<file path="config.mk">
export PLATFORM = ihp-sg13g2
export DESIGN_NAME = call_stack_sequencer
export DESIGN_NICKNAME = d
export VERILOG_FILES = /design/src/rtl/seq_pkg.sv /design/src/rtl/lifo_stack.sv /design/src/rtl/call_stack_sequencer.sv
export SDC_FILE = /design/constraint.sdc
export NUM_CORES = 1
export LEC_CHECK = 0
export BUFFER_PORTS_ARGS = -buffer_cell sg13g2_buf_2
export CAP_MARGIN = 10
export CORE_UTILIZATION = 55
export DETAILED_ROUTE_END_ITERATION = 10
export PLACE_DENSITY_LB_ADDON = 0.3
export SYNTH_ARGS = -nofsm -noshare
export SYNTH_HDL_FRONTEND = slang
export SYNTH_SLANG_ARGS = --single-unit
export TNS_END_PERCENT = 10
</file>
<file path="constraint.sdc">
create_clock -name clk -period 1.8 [get_ports clk]
set_input_delay 0.27 -clock clk [delete_from_list [all_inputs] [get_ports clk]]
set_output_delay 0.27 -clock clk [all_outputs]
set_load 0.02 [all_outputs]
</file>
<file path="src/rtl/seq_pkg.sv">
// Shared types and width helpers for the call-stack program sequencer.
package seq_pkg;

   // Sequencer command encoding. Encodings 6 and 7 are undefined and act as INC.
   typedef enum logic [2:0] {
      OP_NOP  = 3'd0,
      OP_JMP  = 3'd1,
      OP_JZ   = 3'd2,
      OP_JNZ  = 3'd3,
      OP_CALL = 3'd4,
      OP_RET  = 3'd5
   } seq_op_t;

   localparam int unsigned OP_W = 3;

   // Address bits needed to index a stack of the given depth.
   function automatic int unsigned stack_addr_width(input int unsigned depth);
      return $clog2(depth);
   endfunction

   // Occupancy counter width: one extra bit so a full stack (count == depth) is representable.
   function automatic int unsigned stack_count_width(input int unsigned depth);
      return $clog2(depth) + 1;
   endfunction

endpackage

</file>
<file path="src/rtl/lifo_stack.sv">
// Return-address LIFO: storage array plus occupancy pointer. Storage is not reset;
// only the pointer is, so stale entries are unreachable once the stack is emptied.
module lifo_stack
   import seq_pkg::*;
#(
   parameter int unsigned WIDTH = 8,
   parameter int unsigned DEPTH = 4
) (
   input  logic                                  clk,
   input  logic                                  rst,
   input  logic                                  push,
   input  logic                                  pop,
   input  logic [WIDTH-1:0]                      din,
   output logic [WIDTH-1:0]                      top,
   output logic [stack_count_width(DEPTH)-1:0]   count,
   output logic                                  full,
   output logic                                  empty
);

   localparam int unsigned AW = stack_addr_width(DEPTH);
   localparam int unsigned CW = stack_count_width(DEPTH);

   logic [WIDTH-1:0] mem [DEPTH];
   logic [CW-1:0]    count_q, count_d;
   logic [AW-1:0]    wr_idx;
   logic [AW-1:0]    rd_idx;

   // The next free slot is the current count; the top entry sits one below it.
   assign wr_idx = count_q[AW-1:0];
   assign rd_idx = count_q[AW-1:0] - AW'(1);

   assign top   = mem[rd_idx];
   assign count = count_q;
   assign full  = (count_q == CW'(DEPTH));
   assign empty = (count_q == '0);

   // Pointer update; guards make push-when-full and pop-when-empty harmless no-ops.
   always_comb begin
      count_d = count_q;
      if (push && !full) begin
         count_d = count_q + CW'(1);
      end else if (pop && !empty) begin
         count_d = count_q - CW'(1);
      end
   end

   // Occupancy pointer, cleared asynchronously so a reset drops every entry at once.
   always_ff @(posedge clk or posedge rst) begin
      if (rst) begin
         count_q <= '0;
      end else begin
         count_q <= count_d;
      end
   end

   // Storage write; a push overwrites whatever a previous pop left behind in that slot.
   always_ff @(posedge clk) begin
      if (push && !full) begin
         mem[wr_idx] <= din;
      end
   end

endmodule

</file>
<file path="src/rtl/call_stack_sequencer.sv">
// Program sequencer: registered PC with jump, conditional branch, call and return,
// backed by a small return-address stack and sticky overflow/underflow flags.
module call_stack_sequencer
   import seq_pkg::*;
#(
   parameter int unsigned PC_W        = 8,
   parameter int unsigned STACK_DEPTH = 4,
   parameter int unsigned RESET_VEC   = 0
) (
   input  logic                           clk,
   input  logic                           reset,
   input  logic                           stall,
   input  seq_op_t                        op,
   input  logic [PC_W-1:0]                target,
   input  logic                           zero_flag,
   input  logic                           clr_err,
   output logic [PC_W-1:0]                pm_addr,
   output logic [PC_W-1:0]                pc,
   output logic [$clog2(STACK_DEPTH):0]   sp,
   output logic                           stack_full,
   output logic                           stack_empty,
   output logic                           overflow_err,
   output logic                           underflow_err
);

   logic [PC_W-1:0] pc_q, pc_d;
   logic            overflow_err_q, overflow_err_d;
   logic            underflow_err_q, underflow_err_d;
   logic [PC_W-1:0] pc_inc;
   logic [PC_W-1:0] stack_top;
   logic            push, pop;

   // Natural PC width makes the increment wrap all-ones to zero; it is also the return address.
   assign pc_inc = pc_q + PC_W'(1);

   lifo_stack #(
      .WIDTH (PC_W),
      .DEPTH (STACK_DEPTH)
   ) u_ret_stack (
      .clk   (clk),
      .rst   (reset),
      .push  (push),
      .pop   (pop),
      .din   (pc_inc),
      .top   (stack_top),
      .count (sp),
      .full  (stack_full),
      .empty (stack_empty)
   );

   // Next-PC mux, stack control and error-flag update. Stall freezes everything,
   // including clr_err; a clear and a new error in the same cycle leave the flag set.
   always_comb begin
      pc_d            = pc_q;
      overflow_err_d  = overflow_err_q;
      underflow_err_d = underflow_err_q;
      push            = 1'b0;
      pop             = 1'b0;
      if (!stall) begin
         if (clr_err) begin
            overflow_err_d  = 1'b0;
            underflow_err_d = 1'b0;
         end
         pc_d = pc_inc;
         case (op)
            OP_JMP: pc_d = target;
            OP_JZ:  if (zero_flag)  pc_d = target;
            OP_JNZ: if (!zero_flag) pc_d = target;
            OP_CALL: begin
               if (stack_full) begin
                  overflow_err_d = 1'b1;
               end else begin
                  push = 1'b1;
                  pc_d = target;
               end
            end
            OP_RET: begin
               if (stack_empty) begin
                  underflow_err_d = 1'b1;
               end else begin
                  pop  = 1'b1;
                  pc_d = stack_top;
               end
            end
            default: pc_d = pc_inc;
         endcase
      end
   end

   // PC and sticky error flags; reset is asynchronous and aborts any in-flight op.
   always_ff @(posedge clk or posedge reset) begin
      if (reset) begin
         pc_q            <= PC_W'(RESET_VEC);
         overflow_err_q  <= 1'b0;
         underflow_err_q <= 1'b0;
      end else begin
         pc_q            <= pc_d;
         overflow_err_q  <= overflow_err_d;
         underflow_err_q <= underflow_err_d;
      end
   end

   assign pc            = pc_q;
   assign pm_addr       = pc_q;
   assign overflow_err  = overflow_err_q;
   assign underflow_err = underflow_err_q;

endmodule
</file>
==> results of run 1 <==
-- layout make-up --
type	count	area, sq um	share of cell area [%]
sequential	45	2200	46.0
multi-input combinational	149	1710	35.6
timing repair buffer	55	468	9.76
tie	32	232	4.84
clock buffer	9	131	2.72
inverter	7	38.1	0.794
clock inverter	3	16.3	0.340
-- cell families after synthesis --
group,count (synthesis),synth area share [%]
simple gates,67,13.2
mux,16,10.4
flops,45,50.9
other cells,1,0.168
buf+inv,32,9.51
compound gates,56,12.5
xor+xnor,10,3.35
-- state kept, by name, indices dropped and copies added, names as in the netlist --
name,cells
u_ret_stack.count,3
overflow_err,1
pc,8
underflow_err,1
u_ret_stack.mem,32
-- stage by stage --
| step | std cells | worst slack [ns] |
|---|---|---|
| after global routing | 300 | 0.207 |
| after global placement | 288 | 0.359 |
| after CTS | 300 | 0.351 |
| after floorplan | 258 | 0.574 |
| after detailed placement | 288 | 0.366 |
| final | 300 | 0.351 |
-- cell usage after synthesis (all sizes together) --
master and number:
a21o 1, a21oi 8, a221oi 3, a22oi 8, and2 4, buf 25, dfrbpq 45, inv 7
mux2 8, mux4 8, nand2 32, nand2b 2, nand3 2, nand3b 2, nand4 2, nor2 13
nor2b 3, nor3 6, o21ai 36, or2 1, tiehi 1, xnor2 5, xor2 5
-- worst min-delay path: cells and delay by family --
kind | cells | cell delay [ns]
buffers and inverters | 1 | 0.09
and+or+nand+nor | 2 | 0.11
-- where the power goes --
| group | switching (W) | internal, W |
|---|---|---|
| registers | 0.000200 | 0.00190 |
| clock network | 0.000213 | 0.000189 |
| logic | 0.000530 | 0.000499 |
| total | 0.000943 | 0.00259 |
-- final timing paths --
check	startpoint	to	slack, ns	cells past startpoint
min reg2reg	u_ret_stack.mem[2][7]	u_ret_stack.mem[2][7]	0.29	2
min	op[0]	underflow_err	0.28	3
max in group asynchronous	reset	u_ret_stack.count[1]	1.15	3
min in group asynchronous	reset	pc[5]	0.35	2
max	u_ret_stack.count[0]	pc[4]	0.35	6
max reg2reg	u_ret_stack.count[0]	pc[4]	0.35	6
-- per-layer routing --
metal / wire length (um) / GRT usage [%]
Metal2: 3950 / 17.6
Metal3: 3210 / 10.5
Metal4: 87 / 0
Metal5: 0 / 0
==> impl_metrics.toml, run 1 <==
[timing]
finClkSkew_ns = 0.00427
finalCriticalPeriod_ns = 1.45
rsz0062_at_grt = "false"
worstMarginPinSlew_ns = 0.430
slew_headroom_pct = 82.8
final-max-slew-violation-count = 0
timing.fmax_ghz = 0.690
setup_tns_after_final_layout_ns = 0
fraction_of_the_cycle_the_final_worst_path_needs_pct = 80.5
fin_worst_hold_slack_ns = 0.280
setup_viol = 0
report.final.hold_viol_count = 0
fanout_violations = 0

[final_layout]
total_nets_final = 315
utilization_pct = 62.5
commonest_non_fill_non_tap_cells_in_the_layout = "dfrbpq_1 (45), buf_2 (38), o21ai_1 (36)"
area_growth_pct = 10.8
mostFrequentLayoutCell = "dfrbpq_1"
nFillCells = 413
final_layout_size_suffix_gt1_share_pct = 17.7
n_antenna_cell = 0
finish.instance_area_sq_um = 4800

[worst_setup_path]
path_common_cell = "buf_1"
crit_family = "buffers and inverters"
critical-path-max-stage-delay_ns = 0.30
worst_ep_required_time_ns = 1.91
crit_type = "reg2reg"
worst_setup_path_start_kind = "flip-flop"
worst-endpoint-arrival_ns = 1.56
crit_path_end_kind = "flip-flop"
cp_cell_sequence = "buf_1, buf_1, mux4_1, a22oi_1, o21ai_1, mux2_1"
timing.critical_path.slowest_stage_cell = "mux4_1"
worst-path-max-fanout = 8
path_buf_inv = 2

[synth]
number_of_warnings_reported_in_the_yosys_synthesis_log = 1
synth_seq_area_share_pct = 50.9
yosys_register_bits = 45
synthDominantCellAreaShare_pct = 50.9
syn_avg_cell_area_sq_um = 19.1
synthDominantAreaCellType = "dfrbpq_1"
yosys.cell_types.count = 30
synth_area_leaders = "dfrbpq_1 (51%), o21ai_1 (7.5%), mux4_1 (7.0%)"
synthesis.area_sq_um = 4330
postSynthCellCount = 227

[detailed_routing]
first_pass_iters = 4
postRouteWirelength_um = 7240
drt_first_iter_violations = 74
drc_errors = 0
ant_nets = 0
routed-via-count = 1756
drt-wirelength-per-cell_um = 24.1
avgViaCountPerCell = 5.85

[global_routing]
grt_max_degree = 9
antenna_found_initial = 0
grt_pass1_wl_um = 11700
globalRouteTotalUtil_pct = 6.80
first_global_vias = 1874
globalRoute.totalOverflow = 0

[clock_network]
cts.clk_slew.worst_paths_ns = 0.05
holdBufCountCts = 0
clock-root-buffer = "buf_4"
cts_tree = "built"
post_cts.resized_instances = 0
clock_sinks = 45
ctsHtreeMaxLevel = 3
cts_buffer_depth = 2
clk_latency_ns = 0.23
postCtsSetupRepairBufs = 0
number_of_cts_inserted_buffers = 9

[min_path]
hold_class = "in2reg"

[place]
placed_area_sq_um = 4650
gp_routability_congestion = 0.496
number_of_buffers_added_on_ports = 38
detailedPlacementHpwl_um = 5690

[floorplan]
die-area_sq_um = 15300
rows = 23
floorplan.die.height_um = 124
core_region_area_sq_um = 7680
x_dimension_of_the_die_um = 124
nWellTaps = 0
start_util_pct = 56.4
num_io_pins = 39

[pwr]
power.total_w = 0.00353
power.static_leakage_nw = 201
vdd_drop_max_v = 0.00550
power.density_nw_per_um2 = 736

[run_status]
run_status = "finished, final reports clean"

[run]
timing.max_cap.violations = 0
(Power assumes the default switching activity.)
==> run 2: changes to the inputs <==
Settings changed: ABC_AREA set to 1.
Clock period 1.8 ns to 1.49 ns, I/O delays scaled along.
==> run 2 against run 1 <==
Compared with the run above:
- combinational power barely moved
- hold slack worse by 0.057 ns
- critical path depth grew 3
- cell count up 16%
- critical path type unchanged
- highest routed layer unchanged
- largest power group unchanged
- area after synthesis is 1.8% lower
- first-iteration DRC count increased by 20%
==> impl_metrics.toml, run 2 <==
[run_status]
run_status = "finished, final reports clean"

[clock_network]
clock_sinks = 45
postCtsSetupRepairBufs = 0
cts_buffer_depth = 2
post_cts.resized_instances = 0
clk_latency_ns = 0.23
holdBufCountCts = 0
cts.clk_slew.worst_paths_ns = 0.05
cts_tree = "built"
clock-root-buffer = "buf_4"
number_of_cts_inserted_buffers = 9
ctsHtreeMaxLevel = 3

[timing]
fin_worst_hold_slack_ns = 0.223
rsz0062_at_grt = "false"
setup_tns_after_final_layout_ns = 0
report.final.hold_viol_count = 0
fanout_violations = 0
setup_viol = 0
timing.fmax_ghz = 0.762
finClkSkew_ns = 0.00509
final-max-slew-violation-count = 0
fraction_of_the_cycle_the_final_worst_path_needs_pct = 88.1
worstMarginPinSlew_ns = 0.477
slew_headroom_pct = 81.0
finalCriticalPeriod_ns = 1.31

[global_routing]
globalRoutemetal2Util_pct = 19.5
antenna_found_initial = 0
grt.busiest_layer = "Metal2"
first_global_vias = 2013
grt_pass1_wl_um = 13000
grt.metal3_usage_pct = 12.1
grt_max_degree = 9
globalRouteTotalUtil_pct = 7.73
globalRoute.totalOverflow = 0
grtUsagemetal4_pct = 0.307

[min_path]
holdPathEnd = "pc[0]"
worst_hold_startpoint = "target[0]"
hold_class = "in2reg"
hold_path_depth = 3

[floorplan]
core_region_area_sq_um = 7260
x_dimension_of_the_die_um = 123
nWellTaps = 0
rows = 22
die-area_sq_um = 15100
num_io_pins = 39
floorplan.die.height_um = 123
start_util_pct = 58.6

[synth]
yosys.cell_types.count = 27
synthMostInstantiatedCell = "nand2_1"
number_of_warnings_reported_in_the_yosys_synthesis_log = 1
ys_dominant_reg_cell = "dfrbpq_1"
syn_avg_cell_area_sq_um = 15.9
yosys-top-cells-count = "nand2_1 (53), dfrbpq_1 (45), nor2_1 (29), a21oi_1 (22), inv_1 (22)"
synthDominantCellAreaShare_pct = 51.8
synthDominantAreaCellType = "dfrbpq_1"
postSynthCellCount = 268
synth_seq_area_share_pct = 51.8
synthesis.area_sq_um = 4250
synth_area_leaders = "dfrbpq_1 (52%), nand2_1 (9.0%), mux2_1 (6.8%)"
yosys_register_bits = 45

[final_layout]
area_growth_pct = 15.9
n_antenna_cell = 0
total_nets_final = 363
flip_flop_count_of_the_largest_register_all_copies_and_words_added = 32
final_layout_size_suffix_gt1_share_pct = 17.2
commonest_non_fill_non_tap_cells_in_the_layout = "nand2_1 (53), dfrbpq_1 (45), buf_2 (38)"
mostFrequentLayoutCell = "nand2_1"
fin_cells = 348
finish.instance_area_sq_um = 4930
regMostFlops = "u_ret_stack.mem"

[pwr]
share_comb_of_total_power_pct = 25.5
share_clk_of_total_power_pct = 12.4
internal-power_w = 0.00291
power.static_leakage_nw = 169
total_switching_power_w = 0.00109
vdd_drop_max_v = 0.00467
power.total_w = 0.00400
seq_power_share_pct = 62.1
power.density_nw_per_um2 = 812
p_sw_share_pct = 27.2

[detailed_routing]
ant_nets = 0
routed-via-count = 1995
drt-wirelength-per-cell_um = 23.2
drc_errors = 0
postRouteWirelength_um = 8080
first_pass_iters = 4
avgViaCountPerCell = 5.73
drt_first_iter_violations = 89

[place]
placed_area_sq_um = 4780
number_of_buffers_added_on_ports = 38
detailedPlacementHpwl_um = 6230
gp_routability_congestion = 0.511
dpl.cell_count = 336

[worst_setup_path]
worst-endpoint-arrival_ns = 1.42
crit_type = "reg2reg"
worst_ep_required_time_ns = 1.60
crit_path_end_kind = "flip-flop"
worstReg2RegEnd = "u_ret_stack.mem[0][6]"
reg2reg_setup_slack_ns = 0.18
timing.reg2reg.worst_path_depth = 9
critical_path.reg2reg.startpoint = "u_ret_stack.count[1]"
worst_setup_path_start_kind = "flip-flop"
worst-path-max-fanout = 7

[run]
timing.max_cap.violations = 0
## run 2: cell families after synthesis
| logic type | Yosys count | synth area share, % |
|---|---|---|
| compound gates | 51 | 11.5 |
| xor+xnor | 6 | 2.05 |
| buf+inv | 39 | 6.87 |
| flops | 45 | 51.8 |
| mux | 16 | 6.82 |
| other cells | 1 | 0.171 |
| simple gates | 110 | 20.7 |
## run 2: layout make-up
class,count,area [sq um]
inverters,25,149
fillers,367,2340
multi-input cells,183,1750
repair buffers,51,446
clock buffers,9,131
flip-flops and latches,45,2200
tie cells,32,232
clock inverters,3,16.3
## run 2: metrics by stage
stage	setup WS (ns)	util, %
finish	0.177	67.9
global route	0.0743	67.9
floorplan	0.237	-
global placement	0.187	65.8
CTS	0.196	67.9
detailed placement	0.102	65.8
## run 2: critical path, cell delays in order (launching register included)
cell	delay [ns]
dfrbpq_1	0.26
nor2_2	0.08
inv_4	0.05
o21ai_1	0.11
nor2_2	0.16
inv_2	0.07
nor2_2	0.17
buf_1	0.18
nor2_1	0.06
a21oi_1	0.06
## run 2: how the worst max path moves through the flow
| stage | start | end | slack (ns) |
|---|---|---|---|
| 6_report | u_ret_stack.count[1] | u_ret_stack.mem[0][6] | 0.18 |
| 3_3_place_gp | op[2] | u_ret_stack.mem[0][5] | 0.19 |
| 2_1_floorplan | u_ret_stack.count[1] | pc[5] | 0.24 |
| 4_1_cts | u_ret_stack.count[1] | u_ret_stack.mem[0][6] | 0.20 |
| 3_5_place_dp | op[2] | u_ret_stack.mem[0][6] | 0.10 |
| 5_1_grt | u_ret_stack.count[1] | u_ret_stack.mem[0][5] | 0.07 |
## run 2: metal layers
metal / routed length, um / up-vias
Metal3: 3600 / 63
Metal1: - / 1039
Metal4: 416 / 0
Metal5: 0 / -
Metal2: 4070 / 893
## run 2: power by group through the flow
stage,clock [W],combinational [W],sequential [W]
global placement,0,0.000996,0.00250
finish,0.000497,0.00102,0.00249
CTS,0.000511,0.00103,0.00249
global route,0.000556,0.00114,0.00253
floorplan,0,0.000663,0.00249
detailed placement,0,0.00102,0.00251
==> run 3: changes to the inputs <==
Settings changed: ABC_AREA 1 to not set, SYNTH_HIERARCHICAL set to 1.
==> run 3 against run 2 <==
Compared with the run above:
- die area rose by 4.2%
- clock skew fell by 0.0013 ns
- synthesized cell count fell by 18%
- combinational power rose by 9.8%
- clock-buffer cell count did not move
- critical path type unchanged
- largest cell class unchanged
- highest routed layer unchanged
==> impl_metrics.toml, run 3 <==
[timing]
fraction_of_the_cycle_the_final_worst_path_needs_pct = 92.7
finClkSkew_ns = 0.00381
report.final.hold_viol_count = 0
setup_tns_after_final_layout_ns = 0
setup_viol = 0
slew_headroom_pct = 89.9
timing.fmax_ghz = 0.724
fanout_violations = 0
finalCriticalPeriod_ns = 1.38
rsz0062_at_grt = "false"
final_critical_path_setup_slack_ns = 0.109
final-max-slew-violation-count = 0
worstMarginPinSlew_ns = 0.253

[detailed_routing]
metal2Wirelength_um = 3760
postRouteWirelength_um = 7740
dr_wl_metal3_um = 3680
drt-wirelength-per-cell_um = 25.5
drt_first_iter_violations = 86
avgViaCountPerCell = 6.14
drc_errors = 0
first_pass_iters = 4
ant_nets = 0
metal4WireLength_um = 307
routed-via-count = 1861

[pwr]
power.density_nw_per_um2 = 770
power.static_leakage_nw = 192
vdd_drop_max_v = 0.00609
power.total_w = 0.00396

[final_layout]
multi_input_comb_area_sq_um = 2000
commonest_non_fill_non_tap_cells_in_the_layout = "dfrbpq_1 (45), buf_2 (42), mux2_1 (32), tiehi (32), buf_1 (19)"
mostFrequentLayoutCell = "dfrbpq_1"
fin_cells = 303
area_growth_pct = 14.1
n_antenna_cell = 0
final_layout_size_suffix_gt1_share_pct = 18.2
total_nets_final = 318
regMostFlops = "u_ret_stack/mem"
flip_flop_count_of_the_largest_register_all_copies_and_words_added = 32
seqCellArea_sq_um = 2200
nFillCells = 399
utilization_pct = 65.6

[synth]
yosys_register_bits = 45
number_of_warnings_reported_in_the_yosys_synthesis_log = 4
syn_avg_cell_area_sq_um = 20.4
synthesis.area_sq_um = 4510
synth_area_leaders = "dfrbpq_1 (49%), mux2_1 (13%), mux4_1 (6.8%)"
ys_dominant_reg_cell = "dfrbpq_1"
yosys-top-cells-count = "dfrbpq_1 (45), mux2_1 (32), nand2_1 (17), a221oi_1 (11), buf_1 (10)"
synthMostInstantiatedCell = "dfrbpq_1"
postSynthCellCount = 221
synthDominantCellAreaShare_pct = 48.9
synth_seq_area_share_pct = 48.9
yosys.cell_types.count = 33
synthDominantAreaCellType = "dfrbpq_1"

[place]
detailedPlacementHpwl_um = 5930
gp_routability_congestion = 0.499
place_ws_ns = 0.0823
dpl.cell_count = 290
number_of_buffers_added_on_ports = 38

[clock_network]
clk_latency_ns = 0.23
ctsHtreeMaxLevel = 3
cts_tree = "built"
holdBufCountCts = 0
clock-root-buffer = "buf_4"
cts.clk_slew.worst_paths_ns = 0.05
cts_buffer_depth = 2
number_of_cts_inserted_buffers = 9
clock_sinks = 45

[worst_setup_path]
critical-path-max-stage-delay_ns = 0.22
worstReg2RegEnd = "pc[1]"
crit_type = "reg2reg"
cp_cell_sequence = "nor2_1, and2_1, nor2_1, a22oi_1, nand2_1, buf_1, a221oi_1, a221oi_1"
timing.reg2reg.worst_path_depth = 8
timing.critical_path.to = "pc[1]"
first_element_of_the_critical_path = "u_ret_stack/count[0]"
worst-path-max-fanout = 7
crit_family = "simple AND/OR/NAND/NOR gates"
worst-endpoint-arrival_ns = 1.48
worst_ep_required_time_ns = 1.59
critical_path.reg2reg.startpoint = "u_ret_stack/count[0]"
crit_path_end_kind = "flip-flop"
path_buf_inv = 1
timing.critical_path.slowest_stage_cell = "dfrbpq_1"
worst_setup_path_start_kind = "flip-flop"
path_depth = 8
reg2reg_setup_slack_ns = 0.11

[global_routing]
antenna_found_initial = 0
globalRoute.totalOverflow = 0
grt_max_degree = 9
globalRouteTotalUtil_pct = 7.04
first_global_vias = 1929
grt_pass1_wl_um = 12100

[floorplan]
nWellTaps = 0
num_io_pins = 39
start_util_pct = 57.4
x_dimension_of_the_die_um = 126
core_region_area_sq_um = 7850
floorplan.die.height_um = 126
rows = 23
die-area_sq_um = 15800

[run]
timing.max_cap.violations = 0

[min_path]
hold_class = "in2reg"

[run_status]
run_status = "finished, final reports clean"
[run 3: changes by cell type after synthesis, sizes merged, moves of 9 or more]
cell	change
inv	-17
nor2	-28
a22oi	-9
a21oi	-17
mux2	+16
o21ai	-12
a221oi	+11
nand2	-37
[run 3: cells by family after synthesis]
group | after synthesis | share of synthesized area (%)
other | 1 | 0.161
multiplexers | 40 | 19.6
AO/OA/AOI/OAI | 26 | 6.88
AND/OR/NAND/NOR | 70 | 14.9
XOR/XNOR | 9 | 2.90
flip-flops | 45 | 48.9
buffers and inverters | 30 | 6.60
[run 3: worst min path at each step]
stage / startpoint / endpoint / slack (ns) / cells past startpoint
floorplan: u_ret_stack/mem[0][0] / u_ret_stack/mem[0][0] / 0.30 / 1
global placement: underflow_err / underflow_err / 0.30 / 1
detailed placement: u_ret_stack/mem[0][0] / u_ret_stack/mem[0][0] / 0.31 / 1
CTS: target[7] / pc[7] / 0.16 / 3
global route: target[7] / pc[7] / 0.16 / 3
finish: target[7] / pc[7] / 0.18 / 3
[run 3: per-layer routing]
metal	vias up	global-route usage, %	share of wire, %
Metal5	-	0	0
Metal4	0	0.151	4.0
Metal2	837	16.7	49
Metal1	974	-	-
Metal3	50	11.9	47
[run 3: worst min-delay path: stages]
cell and delay (ns):
buf_2 0.06, nand2_1 0.03, a221oi_1 0.06
[run 3: layout make-up]
class	count	share of cell area, %
Timing Repair Buffer	61	10.1
Tie cell	32	4.51
Multi-Input combinational cell	145	38.8
Clock inverter	3	0.317
Inverter	8	0.847
Clock buffer	9	2.54
Sequential cell	45	42.9
[run 3: repair_timing]
item / 4_1_cts / 5_1_grt
setup buffers: 0 / 1
gates resized for setup: 0 / 0
setup endpoints to repair: 0 / 1
endpoints found under the hold margin: 0 / 0
[run 3: through the flow]
stage	cell area, sq um	hold slack [ns]
6_report	5140	0.176
5_1_grt	5140	0.162
4_1_cts	5140	0.164
3_5_place_dp	4990	0.309
3_3_place_gp	4990	0.301
2_1_floorplan	4730	0.299
[run 3: power breakdown]
group	total (W)	switching, W	internal, W
registers	0.00235	0.000167	0.00218
clock network	0.000494	0.000266	0.000228
logic	0.00112	0.000521	0.000598
total	0.00396	0.000954	0.00301
